[src/rtl/wreg_pkg.sv]
// Shared encodings for the register-bank write port: destination codes and the
// write scheduler state encoding.
package wreg_pkg;

    localparam logic [1:0] WR_RT = 2'b00;
    localparam logic [1:0] WR_SP = 2'b01;
    localparam logic [1:0] WR_RA = 2'b10;
    localparam logic [1:0] WR_RD = 2'b11;

    typedef enum logic [1:0] {
        IDLE  = 2'b00,
        SLOT1 = 2'b01,
        SLOT2 = 2'b10
    } wsched_state_e;

endpackage

[src/rtl/wreg_write_sched.sv]
// Serialises the one or two register writes of a write-back request (primary
// destination plus optional $sp update) onto the single register-bank write port.
module wreg_write_sched
    import wreg_pkg::*;
#(
    parameter int DATA_W = 32,
    parameter int SP_REG = 29,
    parameter int RA_REG = 31
) (
    input  logic              clk,
    input  logic              reset,
    input  logic              req_valid,
    output logic              req_ready,
    input  logic [1:0]        req_dst,
    input  logic [4:0]        req_rt,
    input  logic [4:0]        req_rd,
    input  logic [DATA_W-1:0] req_prim_data,
    input  logic              req_sp_upd,
    input  logic              req_sp_first,
    input  logic [DATA_W-1:0] req_sp_data,
    output logic              reg_wr,
    output logic [1:0]        wreg_sel,
    output logic [4:0]        wreg_addr,
    output logic [DATA_W-1:0] wreg_data,
    output logic              done,
    output logic              err
);

    function automatic logic [4:0] resolve_addr(input logic [1:0] dst,
                                                input logic [4:0] rt,
                                                input logic [4:0] rd);
        logic [4:0] a;
        case (dst)
            WR_RT:   a = rt;
            WR_SP:   a = 5'(SP_REG);
            WR_RA:   a = 5'(RA_REG);
            default: a = rd;
        endcase
        return a;
    endfunction

    wsched_state_e state_q, state_d;

    logic              reg_wr_q, reg_wr_d;
    logic [1:0]        wreg_sel_q, wreg_sel_d;
    logic [4:0]        wreg_addr_q, wreg_addr_d;
    logic [DATA_W-1:0] wreg_data_q, wreg_data_d;
    logic              done_q, done_d;
    logic              err_q, err_d;

    // Latched request payload; only the second slot ever reads it back.
    logic              two_q, two_d;
    logic              sp_first_q, sp_first_d;
    logic [1:0]        dst_q, dst_d;
    logic [4:0]        rt_q, rt_d;
    logic [4:0]        rd_q, rd_d;
    logic [DATA_W-1:0] prim_q, prim_d;
    logic [DATA_W-1:0] sp_data_q, sp_data_d;

    logic accept;
    logic conflict;
    logic last_slot;
    logic [4:0] addr_tmp;

    assign last_slot = (state_q == SLOT2) || (state_q == SLOT1 && !two_q);
    assign req_ready = (state_q == IDLE) || last_slot;
    assign accept    = req_valid && req_ready;
    // A primary $sp write plus an $sp update would hit $29 twice; keep the primary only.
    assign conflict  = (req_dst == WR_SP) && req_sp_upd;

    always_comb begin
        state_d     = IDLE;
        reg_wr_d    = 1'b0;
        wreg_sel_d  = wreg_sel_q;
        wreg_addr_d = wreg_addr_q;
        wreg_data_d = wreg_data_q;
        done_d      = 1'b0;
        err_d       = err_q;
        two_d       = two_q;
        sp_first_d  = sp_first_q;
        dst_d       = dst_q;
        rt_d        = rt_q;
        rd_d        = rd_q;
        prim_d      = prim_q;
        sp_data_d   = sp_data_q;
        addr_tmp    = 5'd0;

        if (accept) begin
            state_d    = SLOT1;
            two_d      = req_sp_upd && !conflict;
            sp_first_d = req_sp_first;
            dst_d      = req_dst;
            rt_d       = req_rt;
            rd_d       = req_rd;
            prim_d     = req_prim_data;
            sp_data_d  = req_sp_data;
            err_d      = err_q || conflict;
            done_d     = !(req_sp_upd && !conflict);
            if (req_sp_upd && !conflict && req_sp_first) begin
                wreg_sel_d  = WR_SP;
                addr_tmp    = 5'(SP_REG);
                wreg_data_d = req_sp_data;
            end else begin
                wreg_sel_d  = req_dst;
                addr_tmp    = resolve_addr(req_dst, req_rt, req_rd);
                wreg_data_d = req_prim_data;
            end
            wreg_addr_d = addr_tmp;
            reg_wr_d    = (addr_tmp != 5'd0);
        end else if (state_q == SLOT1 && two_q) begin
            state_d = SLOT2;
            done_d  = 1'b1;
            if (sp_first_q) begin
                wreg_sel_d  = dst_q;
                addr_tmp    = resolve_addr(dst_q, rt_q, rd_q);
                wreg_data_d = prim_q;
            end else begin
                wreg_sel_d  = WR_SP;
                addr_tmp    = 5'(SP_REG);
                wreg_data_d = sp_data_q;
            end
            wreg_addr_d = addr_tmp;
            reg_wr_d    = (addr_tmp != 5'd0);
        end
    end

    always_ff @(posedge clk or posedge reset) begin
        if (reset) begin
            state_q     <= IDLE;
            reg_wr_q    <= 1'b0;
            wreg_sel_q  <= 2'b00;
            wreg_addr_q <= 5'd0;
            wreg_data_q <= '0;
            done_q      <= 1'b0;
            err_q       <= 1'b0;
            two_q       <= 1'b0;
        end else begin
            state_q     <= state_d;
            reg_wr_q    <= reg_wr_d;
            wreg_sel_q  <= wreg_sel_d;
            wreg_addr_q <= wreg_addr_d;
            wreg_data_q <= wreg_data_d;
            done_q      <= done_d;
            err_q       <= err_d;
            two_q       <= two_d;
        end
    end

    always_ff @(posedge clk) begin
        sp_first_q <= sp_first_d;
        dst_q      <= dst_d;
        rt_q       <= rt_d;
        rd_q       <= rd_d;
        prim_q     <= prim_d;
        sp_data_q  <= sp_data_d;
    end

    assign reg_wr    = reg_wr_q;
    assign wreg_sel  = wreg_sel_q;
    assign wreg_addr = wreg_addr_q;
    assign wreg_data = wreg_data_q;
    assign done      = done_q;
    assign err       = err_q;

endmodule
[config.mk]
export PLATFORM = asap7
export DESIGN_NAME = wreg_write_sched
export DESIGN_NICKNAME = d
export VERILOG_FILES = /design/src/rtl/wreg_pkg.sv /design/src/rtl/wreg_write_sched.sv
export SDC_FILE = /design/constraint.sdc
export NUM_CORES = 1
export LEC_CHECK = 0
export BUFFER_PORTS_ARGS = -buffer_cell BUFx3_ASAP7_75t_R
export CELL_PAD_IN_SITES_DETAIL_PLACEMENT = 1
export CELL_PAD_IN_SITES_GLOBAL_PLACEMENT = 2
export CORE_MARGIN = 0.75
export CORE_UTILIZATION = 37
export CORNER = WC
export DETAILED_ROUTE_END_ITERATION = 16
export PLACE_DENSITY_LB_ADDON = 0.1
export SYNTH_ARGS = -nofsm -noshare
export SYNTH_HDL_FRONTEND = slang
export SYNTH_SLANG_ARGS = --single-unit
[constraint.sdc]
# times in ps, capacitances in fF
create_clock -name clk -period 476 [get_ports clk]
set_input_delay 23.8 -clock clk [delete_from_list [all_inputs] [get_ports clk]]
set_output_delay 23.8 -clock clk [all_outputs]
set_load 10 [all_outputs]
; Word level (Yosys, flattened, before mapping)
; Index checks and enable logic that the tools add are counted.
[totals]
ff_bits = 122
input_bits = 81
out_inout_bits = 43
wordCells = 61
[op_classes]
n_eq_ne = 6
muxes = 23
n_reduce_logical = 18
[op_table]
columns = cell, count
row1 = 32-bit 2-to-1 mux, 4
row2 = 5-bit 2-to-1 mux, 7
row3 = 5-bit one-hot mux with 3 select lines, 2
row4 = 2-bit 2-to-1 mux, 6
row5 = 5-bit nonzero test, 2
row6 = "2-bit by 1-bit == test with 1-bit output, second input constant", 3
row7 = "2-bit == test, second input constant", 3
row8 = 1-bit logical AND, 6
row9 = 2-bit zero test, 3
row10 = 1-bit 2-to-1 mux, 4
row11 = 1-bit zero test, 3
row12 = 1-bit logical OR, 3
row13 = 2-bit nonzero test, 1

; Logic depth before layout (Yosys ltp)
; Gate-level depths: netlist of the first run.
[depth]
depth_word = 9
mapped_depth = 9
ltp_nobuf = 6

; Worst setup path before layout of the first run
; Ideal clock, no wire load.
[synth_path]
path_kind = reg2reg
startpoint = register state_q[0]
endpoint = register wreg_data_q[1], in the netlist wreg_data[1]
setup_ps = 39.3
t_arrival_ps = 360.7
t_required_ps = 436.7
path_slack_ps = 76.0
path_stages_with_launch = 9
n_path_buf = 3
synth_period_minus_slack_ps = 400.0
cell_sequence = DFFASRHQNx1 -> AO21x1 -> BUFx6f -> NAND2x2 -> INVx2 -> BUFx6f -> BUFx3 -> OA211x2 -> OAI22x1
[synth_via]
elab_chain_cells = 6
word_cells_on_any_way = 10
cone_classes = eq/ne: 2 / mux: 1 / reduce/logical: 7
[synth_rtl]
columns = element, line
row1 = from (decl), wreg_write_sched.sv:42  ; wsched_state_e state_q, state_d;
row2 = from (signal assigned), wreg_write_sched.sv:138  ; state_q <= state_d;
row3 = 2-bit by 1-bit == test with 1-bit output, wreg_write_sched.sv:65  ; assign last_slot = (state_q == SLOT2) || (state_q == SLOT1 && !two_q);
row4 = 1-bit logical AND, wreg_write_sched.sv:65
row5 = 1-bit logical OR, wreg_write_sched.sv:65
row6 = 1-bit logical OR *, wreg_write_sched.sv:66  ; assign req_ready = (state_q == IDLE) || last_slot;
row7 = via req_ready, wreg_write_sched.sv:13  ; output logic req_ready,
row8 = 1-bit logical AND *, wreg_write_sched.sv:67  ; assign accept = req_valid && req_ready;
row9 = 32-bit 2-to-1 mux / 2-bit nonzero test (equally long branches), n/a
row10 = to (signal assigned), wreg_write_sched.sv:142  ; wreg_data_q <= wreg_data_d;
row11 = to (decl), wreg_write_sched.sv:47  ; logic [DATA_W-1:0] wreg_data_q, wreg_data_d;
; The timed path passes the listed nets; every way through them passes the cells marked *.
; A chain may end at the register's enable or synchronous reset.

; Final worst setup path of the first run
[layout_path]
startpoint = register two_q
endpoint = register sp_data_q[23]
[layout_via]
elab_chain_cells = 5
[layout_rtl]
columns = element, line
row1 = from (decl), wreg_write_sched.sv:52  ; logic two_q, two_d;
row2 = from (signal assigned), wreg_write_sched.sv:145  ; two_q <= two_d;
row3 = 1-bit zero test, wreg_write_sched.sv:65
row4 = 1-bit logical AND, wreg_write_sched.sv:65
row5 = 1-bit logical OR, wreg_write_sched.sv:65
row6 = 1-bit logical OR, wreg_write_sched.sv:66
row7 = 1-bit logical AND, wreg_write_sched.sv:67
row8 = to (signal assigned), wreg_write_sched.sv:155  ; sp_data_q <= sp_data_d;
row9 = to (decl), wreg_write_sched.sv:58  ; logic [DATA_W-1:0] sp_data_q, sp_data_d;
; Every way passes these cells.

==> results.cfg, run 1 <==
[sta]
finalSetupViolations = 0
relSlewSlack_pct = 36.4
drv_slew = 0
hold_viol = 0
tns_ps = 0
fin_skew_ps = 7.89
rsz0062_at_grt = no
final.period_utilization_pct = 96.0
fmax_mhz = 2190
period_minus_slack_ps = 457
worst_pin_slew_ps = 203

[layout]
layout-drive-gt1-share_pct = 48.0
fillerInstances = 1699
areaGrowthSynthToFinish_pct = 44.9
fin_nets = 1139
multi_input_area_um2 = 39.1
final_cell_mix = BUFx2, AO21x1, BUFx3, INVx1, NOR2x1
finalInstanceArea_um2 = 125
diodes = 0
fin_util_pct = 54.4
final_common_cell = BUFx2
regArea_um2 = 39.5

[routing]
drc = 0
firstDrtPassIters = 4
via_count = 7282
postRouteWirelength_um = 2180
via_per_inst = 6.16
drt_iter0_markers = 103
wl_per_cell_um = 1.84
ant_nets = 0

[die]
start_util_pct = 37.5
num_rows = 56
die_w_um = 16.8
die_area_um2 = 282
chipHeight_um = 16.8
fp.coreArea_um2 = 230
io_pins = 124

[synth]
synth_comb_area_leader = compound AO/OA/AOI/OAI gates
synthSimpleGateAreaFrac_pct = 16.5
yosysWarnings = 1
synth-xor-area-share_pct = 0
synthAdderAreaFrac_pct = 0
yosysUniqueCellTypes = 28
post_synth.cell_area_avg_um2 = 0.132
yosysSeqAreaShare_pct = 45.7
synth_area_um2 = 86.4
synth_compound_area_share_pct = 28.7
yosys_register_bits = 122
synthCells = 657

[worst_setup_path]
rrSetupSlack_ps = 19
critPathTopFamily = buffers and inverters
cp-startpoint = two_q
crit_end = sp_data_q[23]
end_kind = flop
path_cells = AO21x1, NAND2x2, INVx6, BUFx6f, BUFx2, NOR2x1, AO21x1, BUFx2
slowest_delay_ps = 90
slowest_stage = DFFASRHQNx1
startpoint_type = flop
r2r_cells = 8
path_depth = 8
worstReg2RegStart = two_q
worstPathBufferInverterCount = 4
worstPathRequired_ps = 590
cp_max_fo = 57
arrival_ps = 571
reg2reg_to = sp_data_q[23]
crit_type = reg2reg

[placement]
io_buffers = 123
placed_cell_area_um2 = 101
hpwl_um = 1380
gp_congestion = 0.524

[global_routing]
track_usage_pct = 9.39
grt_pass1_wl_um = 3430
overflow = 0
grt_pass1_vias = 7320
grt_max_degree = 58

[power_and_ir_drop]
power.leakage_nw = 1400
powerDensity_nw_per_um2 = 8420
peakVddDrop_v = 0.00239

[status]
run_status = finished, final reports clean

[clock_network]
cts.sink_count = 122
cts_setup_buffers = 0
clockBufferDepth = 2
clk_pin_slew_ps = 22
root_buffer = BUFx4
clk_latency_ps = 123
h-tree-depth = 4
cts-buffers-inserted = 17
cts_tree = done

[job]
maxCapViolations = 0

[hold_path]
hold_class = in2async
==> through the flow <==
stage / cells / hold slack, ps / power [W] / setup slack, ps
floorplan: 701 / 36.5 / 0.000606 / 76.0
global placement: 909 / 61.6 / 0.000678 / 52.1
detailed placement: 909 / 62.0 / 0.000681 / 43.0
CTS: 1130 / -65.0 / 0.00105 / 29.7
global route: 1183 / 3.74 / 0.00109 / 6.38
finish: 1183 / 4.80 / 0.00106 / 19.0
==> worst min-delay path by stage <==
stage / from / to / slack [ps]
floorplan: req_prim_data[31] / prim_q[31] / 37
global placement: req_prim_data[21] / prim_q[21] / 62
detailed placement: req_rt[2] / rt_q[2] / 62
CTS: req_prim_data[15] / prim_q[15] / -65
global route: req_dst[1] / dst_q[1] / 4
finish: reset / state_q[1] / 5
==> worst reg2reg max path, stage by stage, from the launching register on <==
cell	delay [ps]
DFFASRHQNx1	90
AO21x1	62
NAND2x2	33
INVx6	21
BUFx6f	64
BUFx2	91
NOR2x1	23
AO21x1	36
BUFx2	29
==> flip-flops by register name (all words and copies together) (netlist names) <==
name        count
prim_q         32
rt_q            5
state_q         2
sp_first_q      1
rd_q            5
reg_wr          1
done            1
wreg_sel        2
wreg_addr       5
wreg_data      32
dst_q           2
sp_data_q      32
err             1
two_q           1
==> area by class of cell <==
| cell class | instances | area share (%) |
|---|---|---|
| Tie cell | 45 | 1.57 |
| Inverter | 84 | 3.03 |
| Clock inverter | 3 | 0.175 |
| Tap cell | 112 | 2.61 |
| Sequential cell | 122 | 31.6 |
| Multi-Input combinational cell | 400 | 31.2 |
| Clock buffer | 29 | 5.33 |
| Timing Repair Buffer | 388 | 24.5 |
==> where the power goes <==
group / switching (W) / leakage, nW / total (W) / internal, W
registers: 0.0000363 / 344 / 0.000340 / 0.000303
clock network: 0.000102 / 144 / 0.000337 / 0.000235
logic: 0.000211 / 911 / 0.000378 / 0.000167
total: 0.000349 / 1400 / 0.00106 / 0.000705
==> routing by layer <==
metal | vias up | part of all wire (%) | GRT usage (%) | wire, µm
M3 | 298 | 51 | 19.9 | 1120
M1 | 2941 | - | - | -
M5 | 0 | 2.5 | 2.12 | 54
M7 | - | 0 | 0 | 0
M6 | 0 | 0 | 0 | 0
M2 | 3961 | 39 | 20.8 | 861
M4 | 82 | 6.7 | 2.85 | 147
==> cell families after synthesis <==
logic type / count (synthesis)
other: 1
and+or+nand+nor: 162
buffers and inverters: 134
DFF: 122
AOI/OAI and AO/OA: 238
==> what timing repair did <==
item                                   4_1_cts  5_1_grt
resized for setup                            0        0
hold buffers                               189       53
endpoints found under the hold margin      140       51
==> cells in the mapped netlist, drive strengths merged <==
cell type  instances  area share, %
OA31               1           0.25
AO221              6            1.0
NAND2             36            3.7
OR2                6           0.61
OR3                1           0.10
AO222              1           0.20
OA211             33            4.5
AND3               5           0.51
OA22               4           0.67
AND2              34            3.4
OAI22             32            5.4
AO32               1           0.13
AO22               1           0.15
INV               84            4.3
OA21               9            1.1
DFFHQN            77             26
AO21             147             15
BUF               50            4.7
OR4                1           0.12
DFFASRHQN         45             20
TIEHI              1          0.051
NOR2              79            8.0
AOI22              3           0.51
Note: power is estimated with default switching activity, not from simulation.
==> inputs of run 2 (changes only) <==
--- a/config.mk
+++ b/config.mk
@@ -12,6 +12,7 @@
 export CORE_UTILIZATION = 37
 export CORNER = WC
 export DETAILED_ROUTE_END_ITERATION = 16
+export MAX_ROUTING_LAYER = M5
 export PLACE_DENSITY_LB_ADDON = 0.1
 export SYNTH_ARGS = -nofsm -noshare
 export SYNTH_HDL_FRONTEND = slang
==> run 2 against run 1 <==
  * Via count up 0.78%
  * Sequential cell count unchanged
  * Largest cell class unchanged
  * Highest routed layer unchanged
  * Sequential power about the same
  * Non-clock buffer count decreased by 6
==> results.cfg, run 2 (same netlist as run 1, synthesis figures left out) <==
[routing]
via_per_inst = 6.24
drc = 0
ant_nets = 0
wl_per_cell_um = 1.89
via_count = 7339
drt_iter0_markers = 112
postRouteWirelength_um = 2220
firstDrtPassIters = 4

[layout]
finalInstanceArea_um2 = 124
areaGrowthSynthToFinish_pct = 43.1
final_cell_mix = BUFx2, AO21x1, BUFx3, INVx1, NOR2x1
layout-drive-gt1-share_pct = 47.7
fillerInstances = 1721
fin_nets = 1133
final_common_cell = BUFx2
diodes = 0
layoutNonFillerInstCount = 1177

[worst_setup_path]
worstPathRequired_ps = 576
end_kind = flop
startpoint_type = flop
slowest_delay_ps = 95
critPathTopFamily = buffers and inverters
crit_type = reg2reg
path_cells = AO21x1, NAND2x2, INVx6, BUFx6f, BUFx2, NOR2x1, AO21x1, BUFx2
slowest_stage = DFFASRHQNx1
arrival_ps = 554
cp_max_fo = 57
worstPathBufferInverterCount = 4

[die]
fp.coreArea_um2 = 230
die_area_um2 = 282
chipHeight_um = 16.8
io_pins = 124
die_w_um = 16.8
start_util_pct = 37.5
num_rows = 56

[clock_network]
clk_pin_slew_ps = 23
cts_tree = done
clk_latency_ps = 122
h-tree-depth = 4
clockBufferDepth = 2
cts.sink_count = 122
root_buffer = BUFx4
cts_setup_buffers = 0
cts-buffers-inserted = 17

[placement]
place_inst = 905
hpwl_um = 1360
placed_cell_area_um2 = 100
io_buffers = 123
gp_congestion = 0.577
place_ws_ps = 43.9

[global_routing]
overflow = 0
grt_max_degree = 70
grt_pass1_vias = 7366
grt_pass1_wl_um = 3460
track_usage_pct = 12.4

[sta]
fmax_mhz = 2200
fin_skew_ps = 7.93
worst_slack_ps = 22.1
relSlewSlack_pct = 35.9
hold_viol = 0
period_minus_slack_ps = 454
rsz0062_at_grt = no
worst_pin_slew_ps = 205
final.period_utilization_pct = 95.4
drv_slew = 0
timing.hold.ws_ps = 7.45
finalSetupViolations = 0
tns_ps = 0

[status]
run_status = finished, final reports clean

[job]
maxCapViolations = 0

[hold_path]
hold_class = in2async

[power_and_ir_drop]
power.leakage_nw = 1360
powerDensity_nw_per_um2 = 8140
peakVddDrop_v = 0.00252
run 2: cell count changes in the layout (fill, tap and decap cells not counted), sizes merged:
cell | before | now
BUF | 417 | 412
INV | 87 | 86
run 2: area by class of cell:
| type | count | area (µm²) | share of cell area, % |
|---|---|---|---|
| clock inverter | 2 | 0.146 | 0.118 |
| clock buffer | 30 | 5.70 | 4.61 |
| tap | 112 | 3.27 | 2.64 |
| sequential | 122 | 39.5 | 32.0 |
| timing repair buffer | 382 | 30.2 | 24.4 |
| multi-input combinational | 400 | 39.1 | 31.6 |
| inverter | 84 | 3.79 | 3.06 |
| tie | 45 | 1.97 | 1.59 |
run 2: worst paths after layout:
kind | from | to | slack [ps] | depth (start not counted)
worst max-delay path | state_q[0] | sp_data_q[20] | 22 | 8
worst min-delay path | reset | wreg_data[15] | 7 | 4
worst max register to register | state_q[0] | sp_data_q[20] | 22 | 8
worst min register to register | wreg_data[4] | wreg_data[4] | 82 | 1
max in group asynchronous | reset | wreg_data[31] | 311 | 5
min in group clk | req_rt[3] | rt_q[3] | 11 | 5
run 2: power breakdown:
part | internal (W) | switching, W | total [W]
clock | 0.000192 | 0.0000965 | 0.000289
combinational | 0.000166 | 0.000211 | 0.000378
sequential | 0.000303 | 0.0000365 | 0.000340
total | 0.000662 | 0.000344 | 0.00101
run 2: metal layers:
metal | part of all wire, % | wire length, µm | track usage (%)
M2 | 40 | 897 | 20.9
M3 | 50 | 1110 | 19.8
M4 | 6.5 | 145 | 3.07
M5 | 2.7 | 61 | 2.39
M6 | 0 | 0 | -
M7 | 0 | 0 | -
run 2: timing repair:
action,4_1_cts,5_1_grt
hold buffers,189,51
endpoints found under the hold margin,141,53
gates resized for setup,0,1
setup endpoints to repair,0,2
run 2: worst register-to-register path, stage by stage, from the launching register on:
cell and delay [ps]:
DFFASRHQNx1 95, AO21x1 63, NAND2x2 39, INVx6 20
BUFx6f 50, BUFx2 93, NOR2x1 21, AO21x1 26
BUFx2 26
run 2: per-stage QoR:
step / total power (W) / util [%]
after floorplan: 0.000606 / -
after global placement: 0.000677 / 43.6
after detailed placement: 0.000681 / 43.6
after CTS: 0.00100 / 52.1
after global routing: 0.00104 / 53.7
final: 0.00101 / 53.7
==> inputs of run 3 (changes only) <==
--- a/config.mk
+++ b/config.mk
@@ -5,6 +5,7 @@
 export SDC_FILE = /design/constraint.sdc
 export NUM_CORES = 1
 export LEC_CHECK = 0
+export ABC_AREA = 1
 export BUFFER_PORTS_ARGS = -buffer_cell BUFx3_ASAP7_75t_R
 export CELL_PAD_IN_SITES_DETAIL_PLACEMENT = 1
 export CELL_PAD_IN_SITES_GLOBAL_PLACEMENT = 2
==> run 3 against run 2 <==
  * Critical path depth is the same
  * Routed wire length grew 1.3%
  * Sequential power is essentially flat
==> results.cfg, run 3 <==
[layout]
final_cell_mix = BUFx2, BUFx3, INVx1, AOI21x1, AO21x1
finalInstanceArea_um2 = 133
fillerInstances = 1849
multi_input_area_um2 = 45.1
areaGrowthSynthToFinish_pct = 39.4
layoutNonFillerInstCount = 1246
diodes = 0
regArea_um2 = 39.5
fin_nets = 1196
final_common_cell = BUFx2
layout-drive-gt1-share_pct = 43.7

[hold_path]
hold_end = dst_q[1]
holdCritStartpoint = req_dst[1]
hold_class = in2reg
holdPathStages = 4

[placement]
place_inst = 976
hpwl_um = 1490
io_buffers = 123
gp_congestion = 0.546
placed_cell_area_um2 = 109

[worst_setup_path]
crit_type = reg2reg
rrSetupSlack_ps = 40
r2r_cells = 8
end_kind = flop
startpoint_type = flop
worstReg2RegStart = two_q
cp_max_fo = 14
worstPathRequired_ps = 564
arrival_ps = 524
reg2reg_to = wreg_data[16]

[routing]
wl_m4_um = 116
drc = 0
postRouteWirelength_um = 2250
wl_per_cell_um = 1.80
ant_nets = 0
drt_iter0_markers = 102
firstDrtPassIters = 3
route.m3.wl_um = 1160
via_count = 7344
via_per_inst = 5.89
maxUsedRoutingLayer = M5
wl_m2_um = 904

[synth]
yosys_register_bits = 122
synth.area.top_cells = DFFHQNx1, DFFASRHQNx1, AOI21x1
synth_area_um2 = 95.1
synth_flop_cell = DFFHQNx1
yosys.area.top_type_share_pct = 23.6
yosysWarnings = 1
synthCells = 716
async_flop_share_pct = 36.9
post_synth.cell_area_avg_um2 = 0.133
yosysSeqAreaShare_pct = 41.5
yosysUniqueCellTypes = 27
yosysTopAreaCell = DFFHQNx1
synth_common_cells = INVx1, AOI21x1, AO21x1, NOR2x1, DFFHQNx1
synth_most_common_cell = INVx1

[sta]
fin_skew_ps = 8.71
hold_viol = 0
relSlewSlack_pct = 34.3
rsz0062_at_grt = no
drv_slew = 0
tns_ps = 0
period_minus_slack_ps = 436
fmax_mhz = 2290
finalSetupViolations = 0
worst_pin_slew_ps = 210
final.period_utilization_pct = 91.6

[power_and_ir_drop]
total_power_w = 0.00109
powerDensity_nw_per_um2 = 8230
peakVddDrop_v = 0.00298
power.leakage_nw = 1470

[clock_network]
cts.sink_count = 122
clockBufferDepth = 2
root_buffer = BUFx4
cts_tree = done
clk_pin_slew_ps = 23
h-tree-depth = 4
clk_latency_ps = 125
cts_setup_buffers = 0
cts-buffers-inserted = 17

[die]
chipHeight_um = 17.5
fp.coreArea_um2 = 255
num_rows = 59
start_util_pct = 37.4
die_area_um2 = 307
io_pins = 124
die_w_um = 17.5

[global_routing]
grt_pass1_vias = 7641
grt_pass1_wl_um = 3610
overflow = 0
track_usage_pct = 12.0
grt_max_degree = 57

[job]
maxCapViolations = 0

[status]
run_status = finished, final reports clean
==> run 3: changes by cell type after synthesis, sizes merged, moves of 5 or more <==
cell,before,now
INV,84,120
NAND3,0,5
OA211,33,0
AO221,6,0
OAI21,0,7
OR2,6,32
NAND2,36,23
NOR2,79,88
OA21,9,0
AO21,147,88
AOI21,0,103
==> run 3: worst max path at each step <==
stage | to | cells after the start | startpoint | slack [ps]
finish | wreg_data[16] | 8 | two_q | 40
CTS | wreg_data[16] | 8 | two_q | 39
global route | sp_data_q[5] | 6 | two_q | 21
global placement | wreg_data[17] | 8 | two_q | 56
detailed placement | wreg_data[16] | 8 | two_q | 43
floorplan | wreg_addr[3] | 7 | two_q | 105
==> run 3: kinds of logic (layout without fill, tap and decap cells) <==
family	count (synthesis)	in the layout	share of synthesized area, %
other	1	45	0.0460
and+or+nand+nor	191	191	20.2
DFF	122	122	41.5
AOI/OAI and AO/OA	234	234	27.1
buffers and inverters	168	536	11.1
==> run 3: layout make-up <==
cell class | count | area share [%]
Clock buffer | 25 | 4.53
Clock inverter | 7 | 0.506
Inverter | 120 | 4.04
Multi-Input combinational cell | 425 | 34.0
Sequential cell | 122 | 29.8
Tap cell | 118 | 2.60
Tie cell | 45 | 1.48
Timing Repair Buffer | 384 | 23.0
==> run 3: power by group <==
group / internal [W] / switching [W] / leakage (nW)
clock network: 0.000219 / 0.000109 / 139
logic: 0.000174 / 0.000244 / 976
registers: 0.000308 / 0.0000345 / 351
total: 0.000702 / 0.000387 / 1470
==> run 3: stage by stage <==
step           hold WS [ps]  util (%)  worst slack (ps)
3_3_place_gp           61.7      42.6              56.2
5_1_grt                2.26      52.1              20.8
4_1_cts               -67.8      51.1              38.8
2_1_floorplan          36.5         -               105
3_5_place_dp           62.1      42.6              42.6
6_report               6.80      52.1              39.9
==> run 3: what timing repair did <==
action,CTS,global route
endpoints found under the setup margin,0,0
hold endpoints to repair,144,47
hold buffers,204,34
resized for setup,0,0
==> run 3: per-layer routing <==
metal	track usage [%]	vias up
M7	-	-
M6	-	0
M5	2.43	0
M4	2.52	89
M3	19.9	260
M2	19.7	3969
M1	-	3026
==> run 3: critical path, cell delays in order, from the launching register on <==
cell and delay (ps):
DFFASRHQNx1 97, NAND2x1 25, AOI21x1 44, BUFx2 60, INVx3 47, BUFx6f 53
AOI21x1 26, AOI21x1 21, AOI21x1 21
